===== src/rtl/cpu_isa_pkg.sv =====
// ----------------------------------------------------------------------------
// cpu_isa_pkg
//   Shared ISA definitions for the CPU and its program loader. It holds the
//   RV64 major opcodes, the symbolic operation kinds accepted by the loader,
//   and the loader FSM state type.
//   Ports: none (package).
// ----------------------------------------------------------------------------
package cpu_isa_pkg;

   localparam logic [6:0] OPC_RTYPE  = 7'b0110011;
   localparam logic [6:0] OPC_LOAD   = 7'b0000011;
   localparam logic [6:0] OPC_STORE  = 7'b0100011;
   localparam logic [6:0] OPC_BRANCH = 7'b1100011;

   typedef enum logic [1:0] {
      KIND_R   = 2'b00,
      KIND_LD  = 2'b01,
      KIND_SD  = 2'b10,
      KIND_BEQ = 2'b11
   } op_kind_e;

   typedef enum logic {
      ST_IDLE  = 1'b0,
      ST_WRITE = 1'b1
   } enc_state_e;

endpackage


===== src/rtl/instr_encode.sv =====
// ----------------------------------------------------------------------------
// instr_encode
//   Purely combinational encoder from symbolic operation fields to a 32-bit
//   RV64 instruction word. It also flags immediates that the target format
//   cannot represent.
//   Ports:
//     op_kind   in  2   00=R, 01=ld, 10=sd, 11=beq
//     funct3    in  3   funct3 field
//     funct7    in  7   funct7 field (R only)
//     rd        in  5   destination register (R, ld)
//     rs1       in  5   source register 1
//     rs2       in  5   source register 2 (R, sd, beq)
//     imm       in  13  signed immediate
//     word      out 32  encoded instruction
//     field_bad out 1   beq with odd offset, or ld/sd immediate wider than 12 bits
// ----------------------------------------------------------------------------
module instr_encode
   import cpu_isa_pkg::*;
(
   input  logic [1:0]  op_kind,
   input  logic [2:0]  funct3,
   input  logic [6:0]  funct7,
   input  logic [4:0]  rd,
   input  logic [4:0]  rs1,
   input  logic [4:0]  rs2,
   input  logic [12:0] imm,
   output logic [31:0] word,
   output logic        field_bad
);

   always_comb begin
      word      = '0;
      field_bad = 1'b0;
      case (op_kind_e'(op_kind))
         KIND_R: begin
            word = {funct7, rs2, rs1, funct3, rd, OPC_RTYPE};
         end
         KIND_LD: begin
            word      = {imm[11:0], rs1, funct3, rd, OPC_LOAD};
            field_bad = imm[12] != imm[11];
         end
         KIND_SD: begin
            word      = {imm[11:5], rs2, rs1, funct3, imm[4:0], OPC_STORE};
            field_bad = imm[12] != imm[11];
         end
         KIND_BEQ: begin
            word      = {imm[12], imm[10:5], rs2, rs1, funct3, imm[4:1], imm[11], OPC_BRANCH};
            field_bad = imm[0];
         end
         default: begin
            word      = '0;
            field_bad = 1'b0;
         end
      endcase
   end

endmodule


===== src/rtl/instr_encoder_loader.sv =====
// ----------------------------------------------------------------------------
// instr_encoder_loader
//   Accepts symbolic operations over valid/ready, encodes each into a 32-bit
//   RV64 word and writes the words sequentially into instruction memory over
//   a write/ack handshake.
//   Optional macro ENC_FIELD_CHECK_EN: rejects unrepresentable immediates.
//   Rejected requests are consumed but not written, and they set a sticky err.
//   Ports:
//     clk, reset          clock (rising edge), synchronous active-high reset
//     op_valid/op_ready   request handshake
//     op_kind..imm        operation fields (see instr_encode)
//     imem_we/addr/wdata  instruction memory write request
//     imem_ack            memory accepted the write this cycle
//     restart             rewind write pointer to BASE_ADDR, clear count/full
//     count               words written since reset/restart
//     full                DEPTH_WORDS words written
//     err                 sticky field-check error (0 without the macro)
// ----------------------------------------------------------------------------
module instr_encoder_loader
   import cpu_isa_pkg::*;
#(
   parameter int unsigned ADDR_WIDTH  = 10,
   parameter int unsigned BASE_ADDR   = 0,
   parameter int unsigned DEPTH_WORDS = 256
) (
   input  logic                               clk,
   input  logic                               reset,
   input  logic                               op_valid,
   output logic                               op_ready,
   input  logic [1:0]                         op_kind,
   input  logic [2:0]                         funct3,
   input  logic [6:0]                         funct7,
   input  logic [4:0]                         rd,
   input  logic [4:0]                         rs1,
   input  logic [4:0]                         rs2,
   input  logic [12:0]                        imm,
   output logic                               imem_we,
   output logic [ADDR_WIDTH-1:0]              imem_addr,
   output logic [31:0]                        imem_wdata,
   input  logic                               imem_ack,
   input  logic                               restart,
   output logic [$clog2(DEPTH_WORDS+1)-1:0]   count,
   output logic                               full,
   output logic                               err
);

   localparam int unsigned         CW    = $clog2(DEPTH_WORDS + 1);
   localparam logic [ADDR_WIDTH-1:0] BASE  = ADDR_WIDTH'(BASE_ADDR);
   localparam logic [CW-1:0]       DEPTH = CW'(DEPTH_WORDS);

   enc_state_e            state_q, state_d;
   logic [ADDR_WIDTH-1:0] addr_q,  addr_d;
   logic [31:0]           wdata_q, wdata_d;
   logic [CW-1:0]         count_q, count_d;
   logic                  full_q,  full_d;

   logic [31:0] enc_word;
   logic        field_bad;
   logic        accept;
   logic        reject;

   instr_encode u_encode (
      .op_kind   (op_kind),
      .funct3    (funct3),
      .funct7    (funct7),
      .rd        (rd),
      .rs1       (rs1),
      .rs2       (rs2),
      .imm       (imm),
      .word      (enc_word),
      .field_bad (field_bad)
   );

   // restart takes priority over a same-cycle request, so it masks ready.
   assign op_ready = (state_q == ST_IDLE) && !full_q && !restart && !reset;
   assign accept   = op_valid && op_ready;

`ifdef ENC_FIELD_CHECK_EN
   logic err_q, err_d;

   assign reject = field_bad;
   assign err    = err_q;

   always_comb begin
      err_d = err_q;
      if (accept && field_bad) begin
         err_d = 1'b1;
      end
   end

   // err survives restart; only reset clears it.
   always_ff @(posedge clk) begin
      if (reset) begin
         err_q <= 1'b0;
      end else begin
         err_q <= err_d;
      end
   end
`else
   logic unused_field_bad;

   assign unused_field_bad = field_bad;
   assign reject           = 1'b0;
   assign err              = 1'b0;
`endif

   always_comb begin
      state_d = state_q;
      addr_d  = addr_q;
      wdata_d = wdata_q;
      count_d = count_q;
      full_d  = full_q;
      case (state_q)
         ST_IDLE: begin
            if (restart) begin
               addr_d  = BASE;
               count_d = '0;
               full_d  = 1'b0;
            end else if (accept && !reject) begin
               wdata_d = enc_word;
               state_d = ST_WRITE;
            end
         end
         ST_WRITE: begin
            if (imem_ack) begin
               addr_d  = addr_q + ADDR_WIDTH'(4);
               count_d = count_q + CW'(1);
               full_d  = (count_q + CW'(1)) == DEPTH;
               state_d = ST_IDLE;
            end
         end
         default: state_d = ST_IDLE;
      endcase
   end

   always_ff @(posedge clk) begin
      if (reset) begin
         state_q <= ST_IDLE;
         addr_q  <= BASE;
         wdata_q <= '0;
         count_q <= '0;
         full_q  <= 1'b0;
      end else begin
         state_q <= state_d;
         addr_q  <= addr_d;
         wdata_q <= wdata_d;
         count_q <= count_d;
         full_q  <= full_d;
      end
   end

   assign imem_we    = (state_q == ST_WRITE);
   assign imem_addr  = addr_q;
   assign imem_wdata = wdata_q;
   assign count      = count_q;
   assign full       = full_q;

endmodule

===== config.mk =====
export PLATFORM = ihp-sg13g2
export DESIGN_NAME = instr_encoder_loader
export DESIGN_NICKNAME = d
export VERILOG_FILES = /design/src/rtl/cpu_isa_pkg.sv /design/src/rtl/instr_encode.sv /design/src/rtl/instr_encoder_loader.sv
export SDC_FILE = /design/constraint.sdc
export NUM_CORES = 1
export LEC_CHECK = 0
export BUFFER_PORTS_ARGS = -buffer_cell sg13g2_buf_2
export CORE_UTILIZATION = 30
export DETAILED_ROUTE_END_ITERATION = 16
export SYNTH_ARGS = -nofsm -noshare
export SYNTH_HDL_FRONTEND = slang
export SYNTH_HIERARCHICAL = 1
export SYNTH_SLANG_ARGS = --single-unit

===== constraint.sdc =====
create_clock -name clk -period 2.4 [get_ports clk]
set_input_delay 0.36 -clock clk [delete_from_list [all_inputs] [get_ports clk]]
set_output_delay 0.36 -clock clk [all_outputs]
set_load 0.005 [all_outputs]

Word level (Yosys, flattened, before mapping)
Cells that the tools add are included.
- shift operators: 0
- add/sub/neg operators: 2
- bitwise logic cells: 2
- multiply operators: 0
- reductions and logical operators: 10
- multiplexer cells: 14
- order comparisons: 0
- equal/unequal tests: 6
- div/mod/pow operators: 0
- operators by type and width (cell ; number):
    $pmux 32 s4 ; 1
    $mux 10 ; 2
    $pmux 10 s2 ; 1
    $mux 9 ; 2
    $pmux 9 s2 ; 1
    $add 10x3->10 const B ; 1
    $add 9x1->9 const B ; 1
    $eq 9x9->1 const B ; 1
    $mux 1 ; 5
    $eq 2x2->1 const B ; 2
    $logic_and 1x1->1 ; 4
    $ne 2x2->1 const B ; 2
    $pmux 1 s2 ; 2
    $logic_not 1->1 ; 3
    $reduce_and 3->1 ; 1
    $eq 2x1->1 const B ; 1
    $logic_not 2->1 ; 1
    $not 1->1 ; 2
    $reduce_and 2->1 ; 1
- ROM bits: 0
- RAM bits: 0
- flip-flop bits (word level): 53
- bits in latches: 0
- memories: 0
- bits of input ports: 45
- output and inout bits: 55
- word-level logic and storage cells: 39

Depth between registers and ports, before layout
- depth after elaboration: 8
- mapped depth: 6
- mapped depth without buffers: 5

By module
Netlist, hierarchy kept.
- by module, submodules not included (module ; cells each ; seq. area each (sq um) ; area each (sq um) ; times used):
    instr_encoder_loader ; 264 ; 2498.4 ; 4621.2 ; 1
    instr_encode ; 51 ; 0.0 ; 640.5 ; 1

Worst setup path before layout
No wires, ideal clock.
- path type: input port to output port
- start point: input port restart
- end point: output port op_ready
- arrival time: 0.742 ns
- slack: 1.298 ns
- stages: 4
- buffers on the path: 2
- required time: 2.040 ns
- cell sequence: or4_1 buf_4 inv_8 buf_8
- cells in the longest elaborated chain, start to end: 3
- RTL lines (what ; line ; RTL):
    from (decl) ; instr_encoder_loader.sv:41 ; input logic restart,
    $logic_not 1->1 ; instr_encoder_loader.sv:75 ; assign op_ready = (state_q == ST_IDLE) && !full_q && !restart && !reset;
    $logic_and 1x1->1 (2 in series) ; instr_encoder_loader.sv:75 ;
    to (decl) ; instr_encoder_loader.sv:29 ; output logic op_ready,
No other way between the ends.

Final worst setup path
- start point: register state_q, in the netlist imem_we
- end point: output port op_ready
- cells in the longest elaborated chain, start to end: 4
- RTL lines (what ; line ; RTL):
    from (decl) ; instr_encoder_loader.sv:51 ; enc_state_e state_q, state_d;
    from (signal assigned) ; instr_encoder_loader.sv:144 ; state_q <= state_d;
    $not 1->1 (no source line) ; n/a ;
    $logic_and 1x1->1 (3 in series) ; instr_encoder_loader.sv:75 ;
No other way between the ends.

==> run metrics <==
status=finished clean; clock buffer depth=2; WL Metal2=7030 µm; Via density=5.57; wire per inst=25.7 µm; Setup TNS=0 ps; Root Driver=buf_4; Layout area overhead=22.7%; crit path DAT=1020 ps; final slew viol count=0; Pwr Density=261 nW/µm²; Slowest cell on crit path=or4_1; ANT cells=0; Post-Place Cell Area=6230 µm²; VDD IR max=0.00303 V; IO Count=100; vias in the first global route=2674; Setup crit end=op_ready; final wirelength=11800 µm; ANT nets after route=0; reg2reg end=imem_wdata[20]; routability cong.=0.507; # port buffers=96; Placement Rows=34; Max stage delay on crit path=390 ps; share of cells above drive strength 1=0.236; CTS Buf Count=9; Final Hold Fails=0; pre-CTS setup slack=926 ps; Tcrit/Tclk final=0.577; Remaining Overflow, GRT=0; static leakage=0.673 µW; relative slew slack=0.893; CP cell instances=or4_1, inv_8, buf_2; crit path max fanout=8; Tapcells=0; die area=27800 µm²; endpoints failing setup=0; Syn Inst Count=309; CTS H-tree depth=3; Vias=2568; clock sinks=51; CP Launch Type=flop; CTS tree=done; drt first-iter violations=127; global-route wire length before repair=18400 µm; max-fanout violation count=0; Avg Inst Size Synth=16.8 µm²; HPWL after DPL=9580 µm; Clock transition at path regs=50 ps; Worst-Skew Late Latency=230 ps; Worst Setup Path Type=flop to output port; design area=6380 µm²; largest net degree at the start of global routing=9; clock skew=5.35 ps; Cell Area, Synth=5200 µm²; Period minus WS final=1380 ps; FF-to-FF setup slack=1070 ps; Worst Tran Pin Value=270 ps; Worst setup EP type=output port; FILL cells=1111; Post-CTS Setup Inserts=0; die width=167 µm; Fmax achieved=722 MHz; Reg2Reg Launch Point=imem_we; Final WS setup=1020 ps; Core Region=16800 µm²; NumNets Final=503; Metal4 wire len=246 µm; worst min path class=input pin to flop; cts repair resizes=0; DR DRC count=0; Pre-antenna DRT Iters=4; GRT Total Usage=0.0578; Die H=167 µm; Worst Path Required=2040 ps; Yosys warnings=4; Initial Util=0.309; CTS hold repair buffers=0; FF-to-FF path depth=5; Total Power=1670 µW; Metal3 routed wirelength=4540 µm; RSZ-0062 raised after global routing=false; Max-cap violations=0; Max Used Layer=Metal5; Critical Path Source=imem_we; initial antenna violation count=0
-- critical path: cells and delay by family, from the launching register on --
kind                   cells  cell delay (ps)
flip-flops                 1              250
AND/OR/NAND/NOR            1              390
buffers and inverters      2              150
-- sequential cells by signal (all words and copies together), names as in the netlist --
register	flops
full	1
imem_wdata	32
imem_we	1
count	9
imem_addr	8
-- final cells by class --
type	instances	area, µm²	area share
flip-flops and latches	51	2500	0.391
multi-input cells	202	2150	0.337
clock inverters	5	27.2	0.00426
tie cells	58	421	0.0659
clock buffers	9	131	0.0205
inverters	10	67.1	0.0105
repair buffers	126	1090	0.171
-- per-layer routing --
layer   GRT usage  vias to the layer above
Metal2      0.164                     1140
Metal3     0.0776                       60
Metal1          -                     1364
Metal4          0                        4
Metal5          0                        -
-- how the worst min path moves through the flow --
stage | cells past startpoint | slack (ps) | to | start
2_1_floorplan | 2 | 290 | full | full
3_3_place_gp | 2 | 300 | imem_wdata[19] | imem_wdata[19]
3_5_place_dp | 2 | 300 | imem_wdata[0] | imem_wdata[0]
4_1_cts | 3 | 290 | imem_wdata[17] | rs1[2]
5_1_grt | 3 | 290 | imem_wdata[17] | rs1[2]
6_report | 3 | 310 | imem_wdata[19] | rs1[4]
-- cells in the final DEF, fill, tap and decap left out, types with 6 or more instances in the layout --
master / count
buf_4: 9
a21oi_1: 40
dfrbpq_1: 51
inv_1: 14
buf_2: 96
buf_1: 30
nand3_1: 44
and3_1: 11
and2_1: 7
o21ai_1: 35
nor2_1: 6
nor3_1: 11
mux2_1: 25
tiehi: 53
-- stage by stage --
stage	instances	utilization	hold slack, ps
final	461	0.379	306
after global routing	461	0.379	285
after CTS	461	0.379	285
after detailed placement	447	0.370	300
after global placement	447	0.370	298
after floorplan	363	-	289
-- where the power goes --
part,internal (µW),switching (µW),total (µW)
Clock,145,193,339
Sequential,1170,8.63,1180
Combinational,63.5,86.8,150
Note: power is estimated with default switching activity, not from simulation.
